[src/rtl/lock_pkg.sv]
// Shared state encoding and sizing helper for the code_lock block.
package lock_pkg;

    localparam int STATE_W = 2;

    typedef enum logic [STATE_W-1:0] {
        ST_LOCKED   = 2'd0,
        ST_UNLOCKED = 2'd1,
        ST_PROGRAM  = 2'd2,
        ST_LOCKOUT  = 2'd3
    } state_t;

    // Counter width for values 0..n-1, never narrower than one bit.
    function automatic int width_for(input int n);
        return (n > 1) ? $clog2(n) : 1;
    endfunction

endpackage

[src/rtl/lockout_timer.sv]
// Loadable down-counter that times the lockout window; done is high at zero.
module lockout_timer
    import lock_pkg::*;
#(
    parameter int LOCKOUT_CYCLES = 1024
) (
    input  logic clk,
    input  logic rst,
    input  logic load,
    output logic done
);

    localparam int TW = width_for(LOCKOUT_CYCLES);

    logic [TW-1:0] count;

    always_ff @(posedge clk or posedge rst) begin
        if (rst) begin
            count <= '0;
        end else if (load) begin
            count <= TW'(LOCKOUT_CYCLES - 1);
        end else if (count != '0) begin
            count <= count - TW'(1);
        end
    end

    assign done = (count == '0);

endmodule

[src/rtl/code_lock.sv]
// Serial binary combination lock with reprogrammable code, failure counting
// and a timed lockout after too many consecutive wrong attempts.
module code_lock
    import lock_pkg::*;
#(
    parameter int                  CODE_SIZE      = 8,
    parameter logic [CODE_SIZE-1:0] DEFAULT_CODE  = 8'b1010_0110,
    parameter int                  MAX_TRIES      = 3,
    parameter int                  LOCKOUT_CYCLES = 1024
) (
    input  logic                             clk,
    input  logic                             reset,
    input  logic                             b0,
    input  logic                             b1,
    input  logic                             enter,
    input  logic                             relock,
    input  logic                             prog,
    output logic                             locked,
    output logic                             lockout,
    output logic                             programming,
    output logic [CODE_SIZE-1:0]             currentOut,
    output logic [$clog2(CODE_SIZE+1)-1:0]   digitCount,
    output logic [$clog2(MAX_TRIES+1)-1:0]   triesLeft,
    output logic                             ok,
    output logic                             err
);

    localparam int CW  = $clog2(CODE_SIZE + 1);
    localparam int TRW = $clog2(MAX_TRIES + 1);

    state_t               state, state_n;
    logic [CODE_SIZE-1:0] cur, cur_n;
    logic [CODE_SIZE-1:0] stored, stored_n;
    logic [CW-1:0]        cnt, cnt_n;
    logic [TRW-1:0]       tries, tries_n;
    logic                 ok_n, err_n;
    logic                 load;
    logic                 timer_done;
    logic                 full;

    assign full = (cnt == CW'(CODE_SIZE));

    lockout_timer #(
        .LOCKOUT_CYCLES(LOCKOUT_CYCLES)
    ) u_timer (
        .clk  (clk),
        .rst  (reset),
        .load (load),
        .done (timer_done)
    );

    // One event per cycle: relock > prog > enter > b0 > b1.
    always_comb begin
        state_n  = state;
        cur_n    = cur;
        cnt_n    = cnt;
        tries_n  = tries;
        stored_n = stored;
        ok_n     = 1'b0;
        err_n    = 1'b0;
        load     = 1'b0;
        if (state == ST_LOCKOUT) begin
            if (timer_done) begin
                state_n = ST_LOCKED;
                tries_n = TRW'(MAX_TRIES);
            end
        end else if (relock) begin
            state_n = ST_LOCKED;
            cur_n   = '0;
            cnt_n   = '0;
        end else if (prog) begin
            if (state == ST_UNLOCKED) begin
                state_n = ST_PROGRAM;
                cur_n   = '0;
                cnt_n   = '0;
            end
        end else if (enter) begin
            cur_n = '0;
            cnt_n = '0;
            case (state)
                ST_LOCKED: begin
                    if (full && cur == stored) begin
                        state_n = ST_UNLOCKED;
                        tries_n = TRW'(MAX_TRIES);
                        ok_n    = 1'b1;
                    end else begin
                        err_n   = 1'b1;
                        tries_n = tries - TRW'(1);
                        if (tries == TRW'(1)) begin
                            state_n = ST_LOCKOUT;
                            load    = 1'b1;
                        end
                    end
                end
                ST_PROGRAM: begin
                    if (full) begin
                        stored_n = cur;
                        state_n  = ST_LOCKED;
                        ok_n     = 1'b1;
                    end else begin
                        err_n = 1'b1;
                    end
                end
                default: ;
            endcase
        end else if (b0 || b1) begin
            // b0 outranks b1, so the shifted digit is 1 only when b0 is low.
            if (!full) begin
                cur_n = {cur[CODE_SIZE-2:0], ~b0};
                cnt_n = cnt + CW'(1);
            end
        end
    end

    always_ff @(posedge clk or posedge reset) begin
        if (reset) begin
            state       <= ST_LOCKED;
            cur         <= '0;
            cnt         <= '0;
            tries       <= TRW'(MAX_TRIES);
            stored      <= DEFAULT_CODE;
            ok          <= 1'b0;
            err         <= 1'b0;
            locked      <= 1'b1;
            lockout     <= 1'b0;
            programming <= 1'b0;
        end else begin
            state       <= state_n;
            cur         <= cur_n;
            cnt         <= cnt_n;
            tries       <= tries_n;
            stored      <= stored_n;
            ok          <= ok_n;
            err         <= err_n;
            locked      <= !(state_n == ST_UNLOCKED || state_n == ST_PROGRAM);
            lockout     <= (state_n == ST_LOCKOUT);
            programming <= (state_n == ST_PROGRAM);
        end
    end

    assign currentOut = cur;
    assign digitCount = cnt;
    assign triesLeft  = tries;

endmodule

[config.mk]
export PLATFORM = ihp-sg13g2
export DESIGN_NAME = code_lock
export DESIGN_NICKNAME = d
export VERILOG_FILES = /design/src/rtl/lock_pkg.sv /design/src/rtl/lockout_timer.sv /design/src/rtl/code_lock.sv
export SDC_FILE = /design/constraint.sdc
export NUM_CORES = 1
export LEC_CHECK = 0
export BUFFER_PORTS_ARGS = -buffer_cell sg13g2_buf_2
export CAP_MARGIN = 20
export CORE_ASPECT_RATIO = 0.6
export CORE_UTILIZATION = 35
export DETAILED_ROUTE_END_ITERATION = 12
export GPL_ROUTABILITY_DRIVEN = 0
export HOLD_SLACK_MARGIN = 0.1
export SYNTH_ARGS = -nofsm -noshare
export SYNTH_HDL_FRONTEND = slang
export SYNTH_HIERARCHICAL = 1
export SYNTH_SLANG_ARGS = --single-unit
[constraint.sdc]
create_clock -name clk -period 3.05 [get_ports clk]
set_input_delay 0.305 -clock clk [delete_from_list [all_inputs] [get_ports clk]]
set_output_delay 0.305 -clock clk [all_outputs]
set_load 0.01 [all_outputs]
### After elaboration in Yosys (flattened, before gate mapping)

Cells that the tools add are included.
Widths: inputs -> output; s select.

* add/subtract/negate cells: 3
* eq/ne operators: 14
* multiplexer cells: 52
* bitwise gates (word level): 4
* reductions and logical operators: 14

Operators by type and width (number)
* $mux 8: 6
* $mux 2: 16
* $mux 4: 6
* $mux 10: 2
* $mux 1: 19
* $logic_not 10->1: 1
* $reduce_bool 10->1: 1
* $sub 10x1->10 const B: 1
* $eq 2x2->1 const B: 4
* $eq 8x8->1: 1
* $eq 2x1->1 const B: 3
* $reduce_and 6->1: 1
* $reduce_bool 2->1: 3
* $reduce_and 5->1: 1
* $add 4x1->4 const B: 1
* $eq 4x4->1 const B: 1
* $ne 2x1->1 const B: 2
* $ne 4x4->1 const B: 1
* $not 1->1: 4
* $pmux 1 s2: 2
* $pmux 2 s2: 1
* $reduce_and 4->1: 1
* $reduce_bool 4->1: 1
* $ne 3x2->1 const B: 1
* 6 further kinds: 7

* bits in registers: 39
* bits of input ports: 7
* word-level logic and storage cells: 98

### Logic depth before layout (Yosys ltp)

Gate-level depths: netlist of run 1.

* depth in word-level cells: 11
* mapped depth: 8

### Hierarchy

Netlist of run 1, hierarchy kept.

Modules (own cells, without submodules)
* code_lock: instances 1, cells an instance 158, area an instance 2643.5 sq um, sequential area each 1420.7 sq um
* lockout_timer: instances 1, cells an instance 52, area an instance 901.8 sq um, sequential area each 489.9 sq um

### Worst setup path before layout of run 1

OpenSTA, ideal clock, no wires.

* kind: register to register
* start point: register cur[5], in the netlist currentOut[5]
* end point: register u_timer.count[3]
* arrival: 1.085 ns
* path slack: 1.837 ns
* stages on the path, launching flop included: 8
* buffers on the path: 0
* period minus slack after synthesis: 1.213 ns
* cell sequence: dfrbpq_1 > xnor2_1 > nor4_2 > nand4_1 > nand3_1 > inv_1 > inv_1 > nand3_1

* word-level cells in the longest chain between the ends: 9
* elaborated cells on any way between the ends: 10

Ends and longest elaborated chain
* start, declared: line code_lock.sv:32 `logic [CODE_SIZE-1:0] cur, cur_n;`
* start signal, assigned: line code_lock.sv:129 `cur <= cur_n;`
* $eq 8x8->1 (*): line code_lock.sv:82 `if (full && cur == stored) begin`
* $logic_and 1x1->1 (*): line code_lock.sv:82
* $mux 1 (*): line code_lock.sv:82
* $mux 1 (*): line code_lock.sv:80 `case (state)`
* $mux 1 (*): line code_lock.sv:77 `end else if (enter) begin`
* $mux 1 (*): line code_lock.sv:71 `end else if (prog) begin`
* $mux 1 (*): line code_lock.sv:67 `end else if (relock) begin`
* $mux 1 (*): line code_lock.sv:62 `if (state == ST_LOCKOUT) begin`
* named net load: line code_lock.sv:37 `logic load;`
* $mux 10 / $reduce_bool 2->1 (equally long branches)
* end signal, assigned: line lockout_timer.sv:21 `count <= TW'(LOCKOUT_CYCLES - 1);`
* end signal, assigned: line lockout_timer.sv:23 `count <= count - TW'(1);`
* end, declared: line lockout_timer.sv:15 `logic [TW-1:0] count;`

Mark *: on every way through the listed nets, which the timed path passes. The rest lies on a longest branch.
A chain may end at the register's enable or synchronous reset.

### Worst setup path after layout of run 1

* start point: register cnt[1], in the netlist digitCount[1]
* end point: register u_timer.count[3]

* word-level cells in the longest chain between the ends: 9
* elaborated cells on any way between the ends: 10

Ends and longest elaborated chain
* start, declared: line code_lock.sv:34 `logic [CW-1:0] cnt, cnt_n;`
* start signal, assigned: line code_lock.sv:130 `cnt <= cnt_n;`
* $eq 4x4->1 (*): line code_lock.sv:41 `assign full = (cnt == CW'(CODE_SIZE));`
* $logic_and 1x1->1 (*): line code_lock.sv:82
* $mux 1 (*): line code_lock.sv:82
* $mux 1 (*): line code_lock.sv:80
* $mux 1 (*): line code_lock.sv:77
* $mux 1 (*): line code_lock.sv:71
* $mux 1 (*): line code_lock.sv:67
* $mux 1 (*): line code_lock.sv:62
* named net load: line code_lock.sv:37
* $mux 10 / $reduce_bool 2->1 (equally long branches)

Marked as above.

==> results.toml, run 1 <==
[run_status]
status = "completed"

[logic_synthesis]
postSynthAreaPerCell_um2 = 16.9
netlist_area_mm2 = 0.00355
post-synth-top-area-fraction_pct = 53.9
synth_sequential_area_ratio_pct = 53.9
syn-num-nets = 217
synthDistinctLibCells = 30
synth_seq_cells = 39
postSynthCellCount = 210
synth_area_leaders = "sg13g2_dfrbpq_1 54%, sg13g2_o21ai_1 7.4%, sg13g2_nand2_1 6.6%"
synth_area_leader = "sg13g2_dfrbpq_1"
synth.yosys.warnings = 4

[worst_setup_path]
slowest_stage = "sg13g2_nand4_1"
critical_path_launch_point_type = "flip-flop"
path_delay_family = "simple AND/OR/NAND/NOR gates"
crit_path_start = "digitCount[1]"
r2r_setup_slack_ps = 1530
critical_path.endpoint_type = "flip-flop"
worstSetupPathDepth = 7
critical_path_peak_fanout = 7
critical_path_arrival_ps = 1620
crit_path_max_incr_delay_ps = 280
r2r-start = "digitCount[1]"
critical_path.endpoint = "u_timer/count[3]"
worstSetupPathType = "reg2reg"
required_ps = 3160
path_buf_inv = 2
worst_r2r_endpoint = "u_timer/count[3]"
reg2regPathDepth = 7
crit_chain = "nor2_1, and2_2, nand4_1, nand3_1, inv_1, inv_1, nand3_1"

[timing]
max_slew_margin_pct = 83.8
clock-skew-final_ps = 6.46
worst_hold_slack_ps = 296
max_slew.worst_pin.slew_ps = 406
setup_total_negative_slack_ps = 0
finalSetupViolations = 0
pins_over_their_fanout_limit = 0
fmax_mhz = 659
rsz0062_at_grt = "no"
period_minus_slack_ps = 1520
report.final.hold_viol_count = 0
final_min_period_over_clock_period_pct = 49.7
maxSlewViolCount = 0

[die]
die_height_um = 113
placementRows = 20
num_tap_cells = 0
die_w_um = 165
top_level_ports = 26
die-area_mm2 = 0.0186
core_area_mm2 = 0.00980
floorplan.initialDensity_pct = 36.2

[finish]
finish.instance_area_mm2 = 0.00394
num_antenna_cells = 0
final_cell_count_no_fill = 252
final_net_count = 260
drive_above_1_share_pct = 16.7
filler_cells_inserted = 615
syn_to_final_growth_pct = 11.3

[clock_tree]
holdBufCountCts = 0
root_buffer_cell = "sg13g2_buf_4"
clk_transition_reported_paths_ps = 40
cts_sinks = 39
htree_levels = 3
clock_tree_from_tritoncts = "done"
post_cts.repair.setup_buffers = 0
postCtsResizedCells = 0
number_of_buffers_inserted_during_clock_tree_synthesis = 9
max-clock-path-buffers = 2
clock_latency_ps = 240

[drt]
route.antenna.remaining_nets = 0
drcViolationCount = 0
detail_route.wl_per_cell_um = 25.3
first_iter_violations = 145
vias = 1614
detail_route.vias_per_cell = 6.40
drt-pass1-iter-count = 4
drt-total-wl_um = 6390

[global_route]
grt_start_max_net_pins = 9
grt_first_pass_wirelength_um = 10600
number_of_antenna_violations_at_the_first_check_in_global_routing = 0
globalRoute.totalOverflow = 0
gr-usage-all-layers_pct = 5.21
first_global_vias = 1761

[pwr]
ir_worst_vdd_mv = 2.02
cellInternalPower_mw = 0.994
p_switching_mw = 0.278
lkg_pwr_nw = 381
powerDensity_mw_per_mm2 = 323
power.share.combinational_pct = 14.4
switching_portion_of_total_power_pct = 21.9
power.share.clock_pct = 17.8
seqPwrFrac_pct = 67.9

[hold_path]
timing.hold.worst.start = "stored[7]"
timing.hold.worst.class = "reg2reg"

[placed_design]
dpl_wire_length_um = 4960
io_buffers = 25
placedCellCount = 242
placement_stage_cell_area_mm2 = 0.00381

[run]
max_cap_violations = 0
## per-stage QoR
stage               power [mW]  setup slack, ps  util [%]
finish                    1.27             1530      40.3
global route              1.34             1300      40.3
CTS                       1.28             1540      40.3
detailed placement        1.05             1400      38.9
global placement          1.05             1430      38.9
floorplan                0.987             1840         -
## metal layers
layer | routed length, um | share of wire [%] | global-route usage [%] | vias up
Metal5 | 1 | 0.016 | 0 | -
Metal4 | 107 | 1.7 | 0.0250 | 2
Metal1 | - | - | - | 835
Metal2 | 2830 | 44 | 11.0 | 758
Metal3 | 3450 | 54 | 9.91 | 19
## power by group through the flow
stage / clock network, mW / logic [mW] / registers, mW
2_1_floorplan: 0 / 0.130 / 0.857
3_3_place_gp: 0 / 0.181 / 0.869
3_5_place_dp: 0 / 0.182 / 0.871
4_1_cts: 0.234 / 0.182 / 0.864
5_1_grt: 0.256 / 0.207 / 0.874
6_report: 0.226 / 0.183 / 0.864
## registers in the layout (all words and copies together) (netlist names)
register       count
u_timer/count     10
currentOut         8
stored             8
digitCount         4
state              2
triesLeft          2
err                1
locked             1
lockout            1
ok                 1
programming        1
## how the worst min path moves through the flow
stage / slack (ps) / cells past startpoint / to
2_1_floorplan: 270 / 2 / stored[1]
3_3_place_gp: 280 / 2 / stored[1]
3_5_place_dp: 290 / 2 / stored[2]
4_1_cts: 300 / 2 / stored[2]
5_1_grt: 320 / 2 / stored[2]
6_report: 300 / 2 / stored[7]
## logic make-up (layout without fill, tap and decap cells)
| logic type | count (synthesis) | count (layout) | share of synthesized area (%) |
|---|---|---|---|
| AO/OA/AOI/OAI | 43 | 43 | 11.4 |
| XOR/XNOR | 8 | 8 | 3.28 |
| buffers and inverters | 20 | 62 | 3.74 |
| flip-flops | 39 | 39 | 53.9 |
| multiplexers | 6 | 6 | 3.12 |
| AND/OR/NAND/NOR | 94 | 94 | 24.6 |
## cell type report
class | instances | area, um2 | area share [%]
Multi-Input combinational cell | 151 | 1500 | 38.1
Timing Repair Buffer | 37 | 314 | 7.96
Clock buffer | 9 | 131 | 3.31
Clock inverter | 1 | 5.44 | 0.138
Sequential cell | 39 | 1910 | 48.4
Inverter | 15 | 81.6 | 2.07
## Yosys cell counts
cell,n
sg13g2_nor4_2,3
sg13g2_nor3_2,1
sg13g2_nand3b_1,2
sg13g2_xnor2_1,4
sg13g2_buf_4,1
sg13g2_nor2_1,12
sg13g2_a21oi_1,9
sg13g2_mux2_1,5
sg13g2_dfrbpq_1,39
sg13g2_buf_2,4
sg13g2_mux2_2,1
sg13g2_nand4_1,5
sg13g2_nand2b_1,6
sg13g2_a21o_1,3
sg13g2_or2_1,3
sg13g2_nand2_1,32
sg13g2_and3_1,1
sg13g2_nor4_1,2
sg13g2_or4_1,2
sg13g2_xor2_1,4
sg13g2_and2_2,1
sg13g2_nand3_1,8
sg13g2_or3_1,3
sg13g2_nor2b_1,4
sg13g2_nor2_2,1
sg13g2_nor2b_2,1
sg13g2_nor3_1,7
sg13g2_inv_1,15
sg13g2_a22oi_1,2
sg13g2_o21ai_1,29
## worst register-to-register path: cells and delay by family (launching register included)
| family | cells | stage delay [ps] |
|---|---|---|
| buffers and inverters | 2 | 280 |
| flip-flops | 1 | 230 |
| AND/OR/NAND/NOR | 5 | 860 |
## cells in the final DEF (no fill, tap or decap), types with 2 or more instances in the layout
| cell type | n |
|---|---|
| sg13g2_nand3b_1 | 2 |
| sg13g2_nor2_1 | 12 |
| sg13g2_nand3_1 | 8 |
| sg13g2_or2_1 | 3 |
| sg13g2_nand2_1 | 32 |
| sg13g2_xor2_1 | 4 |
| sg13g2_o21ai_1 | 29 |
| sg13g2_or3_1 | 3 |
| sg13g2_nor2b_1 | 4 |
| sg13g2_inv_1 | 16 |
| sg13g2_a21o_1 | 3 |
| sg13g2_nor4_1 | 2 |
| sg13g2_mux2_1 | 5 |
| sg13g2_buf_1 | 12 |
| sg13g2_nand4_1 | 5 |
| sg13g2_a21oi_1 | 9 |
| sg13g2_a22oi_1 | 2 |
| sg13g2_or4_1 | 2 |
| sg13g2_nor3_1 | 7 |
| sg13g2_buf_2 | 25 |
| sg13g2_dfrbpq_1 | 39 |
| sg13g2_buf_4 | 9 |
| sg13g2_xnor2_1 | 4 |
| sg13g2_nand2b_1 | 6 |
| sg13g2_nor4_2 | 3 |
(Power assumes the default switching activity.)
==> inputs of run 2 (changes only) <==
==> constraint.sdc (replaced) <==
create_clock -name clk -period 1.2 [get_ports clk]
set_input_delay 0.12 -clock clk [delete_from_list [all_inputs] [get_ports clk]]
set_output_delay 0.12 -clock clk [all_outputs]
set_load 0.01 [all_outputs]
==> results.toml, run 2 (synthesis results as in run 1) <==
[run_status]
status = "completed"

[timing]
final_min_period_over_clock_period_pct = 93.0
report.final.hold_viol_count = 0
pins_over_their_fanout_limit = 0
fmax_mhz = 896
max_slew.worst_pin.slew_ps = 237
period_minus_slack_ps = 1120
maxSlewViolCount = 0
rsz0062_at_grt = "yes"
setup_total_negative_slack_ps = 0
finalSetupViolations = 0
max_slew_margin_pct = 90.5
clock-skew-final_ps = 7.12

[finish]
final_net_count = 280
layout.cells.most_common = "sg13g2_dfrbpq_1"
final_cell_mix = "38 x sg13g2_dfrbpq_1, 31 x sg13g2_nand2_1, 30 x sg13g2_buf_2"
total_area_of_multi_input_combinational_cells_mm2 = 0.00151
largest_register_ff_count = 10
drive_above_1_share_pct = 19.1
final_util_pct = 42.0
filler_cells_inserted = 614
syn_to_final_growth_pct = 16.0
footprint_of_the_flip_flops_and_latches_mm2 = 0.00191
regMostFlops = "u_timer/count"
num_antenna_cells = 0

[drt]
first_iter_violations = 99
detail_route.vias_per_cell = 6.03
routed-wl-metal3_um = 3440
drt-pass1-iter-count = 4
metal4_wire_len_um = 38
detail_route.wl_per_cell_um = 23.1
route.antenna.remaining_nets = 0
vias = 1640
routedLengthmetal2_um = 2810
drcViolationCount = 0
drt-total-wl_um = 6290

[run]
max_cap_violations = 0

[clock_tree]
cts_sinks = 39
clock_latency_ps = 230
max-clock-path-buffers = 2
htree_levels = 3
clock_tree_from_tritoncts = "done"
number_of_buffers_inserted_during_clock_tree_synthesis = 9
root_buffer_cell = "sg13g2_buf_4"
clk_transition_reported_paths_ps = 40
holdBufCountCts = 0

[global_route]
gr-usage-all-layers_pct = 5.05
first_global_vias = 1779
globalRoute.totalOverflow = 0
number_of_antenna_violations_at_the_first_check_in_global_routing = 0
grt_start_max_net_pins = 9
grt_first_pass_wirelength_um = 10300

[die]
die-area_mm2 = 0.0186
top_level_ports = 26
placementRows = 20
num_tap_cells = 0
floorplan.initialDensity_pct = 36.2
core_area_mm2 = 0.00980
die_w_um = 165
die_height_um = 113

[pwr]
ir_worst_vdd_mv = 13.8
total_power_mw = 3.24
lkg_pwr_nw = 372
powerDensity_mw_per_mm2 = 789

[hold_path]
timing.hold.worst.class = "in2reg"
timing.hold.worst.start = "relock"
hold_critical_path_endpoint = "locked"
hold_depth = 3

[placed_design]
io_buffers = 25
dpl_wire_length_um = 4910

[worst_setup_path]
required_ps = 1310
worstSetupPathType = "reg2reg"
worst_r2r_endpoint = "ok"
critical_path_arrival_ps = 1220
critical_path_launch_point_type = "flip-flop"
critical_path.endpoint_type = "flip-flop"
critical_path_peak_fanout = 4
reg2regPathDepth = 6
r2r_setup_slack_ps = 80
r2r-start = "currentOut[4]"
run 2: timing repair:
item                                    in CTS  in global routing
gates resized for setup                      0                  4
endpoints found under the setup margin       0                  9
setup buffers                                0                  1
run 2: how the worst max path moves through the flow:
stage	startpoint	end	slack (ps)	cells past startpoint
after floorplan	digitCount[3]	u_timer/count[7]	0.6	6
after CTS	digitCount[3]	u_timer/count[8]	70	7
after global placement	currentOut[4]	ok	110	6
after global routing	u_timer/count[1]	triesLeft[1]	-40	7
final	currentOut[4]	ok	80	6
after detailed placement	digitCount[3]	u_timer/count[8]	80	7
run 2: critical path: stages (launching register included):
cell and delay [ps]:
sg13g2_dfrbpq_1 190, sg13g2_xor2_1 120, sg13g2_nor4_2 170, sg13g2_nand4_1 160, sg13g2_buf_2 130, sg13g2_o21ai_1 110, sg13g2_nor2b_1 110
run 2: final cells by class:
type / count / share of cell area [%]
Inverter: 15 / 2.07
Timing Repair Buffer: 57 / 11.4
Clock buffer: 9 / 3.18
Clock inverter: 1 / 0.132
Sequential cell: 39 / 46.5
Multi-Input combinational cell: 151 / 36.7
run 2: through the flow:
stage,instances,area [um2],worst slack [ps],hold WS [ps]
floorplan,210,3550,0.560,268
global placement,261,3960,113,280
detailed placement,261,3960,79.7,284
CTS,271,4100,68.0,189
global route,272,4110,-37.2,190
finish,272,4110,83.5,204
run 2: where the power goes:
part	total [mW]	internal, mW	switching, mW
Sequential	2.19	2.05	0.138
Clock	0.555	0.277	0.278
Combinational	0.502	0.220	0.282
run 2: metal layers:
layer / up-vias / part of all wire [%] / global-route usage [%]
Metal3: 10 / 55 / 10.3
Metal5: - / 0 / 0
Metal1: 878 / - / -
Metal4: 0 / 0.60 / 0
Metal2: 752 / 45 / 9.79
==> inputs of run 3 (changes only) <==
==> constraint.sdc (replaced) <==
create_clock -name clk -period 0.93 [get_ports clk]
set_input_delay 0.093 -clock clk [delete_from_list [all_inputs] [get_ports clk]]
set_output_delay 0.093 -clock clk [all_outputs]
set_load 0.05 [all_outputs]
==> results.toml, run 3 (synthesis results as in run 1) <==
[pwr]
lkg_pwr_nw = 338
powerDensity_mw_per_mm2 = 958
ir_worst_vdd_mv = 8.44

[run]
max_cap_violations = 0

[die]
die_w_um = 165
placementRows = 20
floorplan.initialDensity_pct = 36.2
die_height_um = 113
die-area_mm2 = 0.0186
num_tap_cells = 0
core_area_mm2 = 0.00980
top_level_ports = 26

[clock_tree]
cts_sinks = 39
clock_tree_from_tritoncts = "done"
holdBufCountCts = 0
number_of_buffers_inserted_during_clock_tree_synthesis = 9
clock_latency_ps = 230
htree_levels = 3
max-clock-path-buffers = 2
clk_transition_reported_paths_ps = 40
root_buffer_cell = "sg13g2_buf_4"

[finish]
filler_cells_inserted = 595
final_net_count = 335
num_antenna_cells = 0
total_area_of_multi_input_combinational_cells_mm2 = 0.00156
final_cell_mix = "72 x sg13g2_buf_1, 37 x sg13g2_buf_2, 29 x sg13g2_o21ai_1"
layout.cells.most_common = "sg13g2_buf_1"
footprint_of_the_flip_flops_and_latches_mm2 = 0.00193
drive_above_1_share_pct = 27.6
largest_register_ff_count = 10
final_util_pct = 48.6
regMostFlops = "u_timer/count"
syn_to_final_growth_pct = 34.2
final_cell_count_no_fill = 333

[timing]
period_minus_slack_ps = 1100
max_slew_margin_pct = 91.2
setup_total_negative_slack_ps = -4040
maxSlewViolCount = 0
final_min_period_over_clock_period_pct = 119
rsz0062_at_grt = "yes"
max_slew.worst_pin.slew_ps = 221
fmax_mhz = 906
finalSetupViolations = 37
clock-skew-final_ps = 6.55
setup_slack_ps = -174
report.final.hold_viol_count = 0
worst_hold_slack_ps = 170
pins_over_their_fanout_limit = 0

[global_route]
first_global_vias = 1893
number_of_antenna_violations_at_the_first_check_in_global_routing = 0
gr-usage-all-layers_pct = 5.28
grt_first_pass_wirelength_um = 11000
globalRoute.totalOverflow = 0
grt_start_max_net_pins = 9

[worst_setup_path]
critical_path.endpoint_type = "flip-flop"
critical_path_peak_fanout = 3
critical_path_arrival_ps = 1200
critical_path_launch_point_type = "flip-flop"
worstSetupPathType = "reg2reg"
required_ps = 1030

[drt]
detail_route.wl_per_cell_um = 21.4
detail_route.vias_per_cell = 5.49
drt-pass1-iter-count = 4
drcViolationCount = 0
route.antenna.remaining_nets = 0
vias = 1829
drt-total-wl_um = 7130
first_iter_violations = 80

[placed_design]
dpl_wire_length_um = 5450
placedCellCount = 309
io_buffers = 25
detailedPlace.worstSlack_ps = -164

[hold_path]
timing.hold.worst.class = "in2reg"

[run_status]
status = "finished, violations left"
violations = "negative setup slack"
==> run 3: changes by cell type in the layout (fill, tap and decap cells not counted) <==
cell             change
sg13g2_nand2_2      +12
sg13g2_buf_4         +3
sg13g2_dfrbpq_1     -10
sg13g2_inv_4         +1
sg13g2_nand2_1      -12
sg13g2_nor2_2        +2
sg13g2_buf_1        +45
sg13g2_buf_2         +7
sg13g2_dfrbpq_2     +10
sg13g2_buf_8         +6
sg13g2_inv_2         -1
sg13g2_nor2_1        -2
==> run 3: critical path, stage by stage (launching register included) <==
cell and delay [ps]:
sg13g2_dfrbpq_2 190, sg13g2_xor2_1 110, sg13g2_nor4_2 140, sg13g2_nand4_1 170, sg13g2_buf_1 110, sg13g2_o21ai_1 120, sg13g2_nor2b_1 130
==> run 3: what timing repair did <==
action	CTS	global route
pin swaps	7	8
setup buffers	4	5
setup endpoints to repair	37	40
cloned	0	0
gates resized for setup	15	11
==> run 3: path summary, 6_finish.rpt <==
check / start / to / slack (ps) / cells after the start
max: currentOut[0] / ok / -170 / 6
min: enter / err / 170 / 4
max reg2reg: currentOut[0] / ok / -170 / 6
min reg2reg: triesLeft[0] / triesLeft[0] / 330 / 2
max in group asynchronous: reset / state[1] / 460 / 4
min in group asynchronous: reset / currentOut[2] / 240 / 2
==> run 3: power breakdown <==
group          switching [mW]  internal (mW)  total [mW]
clock network           0.392          0.430       0.822
logic                   0.551          0.409       0.960
registers               0.130           2.65        2.78
==> run 3: layer usage <==
layer	global-route usage [%]	wire, um	share of wire (%)
Metal5	0	0	0
Metal4	0.0250	149	2.1
Metal3	10.2	3670	52
Metal2	10.9	3300	46
==> run 3: final cells by class <==
class	count	area share, %
multi-input combinational	151	32.8
inverter	15	1.87
clock inverter	1	0.114
timing repair buffer	112	21.0
clock buffer	15	3.66
sequential	39	40.6
==> run 3: through the flow <==
stage | power, mW | cell area (um2)
finish | 4.56 | 4760
global route | 4.78 | 4760
CTS | 4.56 | 4680
detailed placement | 3.73 | 4420
global placement | 3.71 | 4420
floorplan | 3.34 | 3610
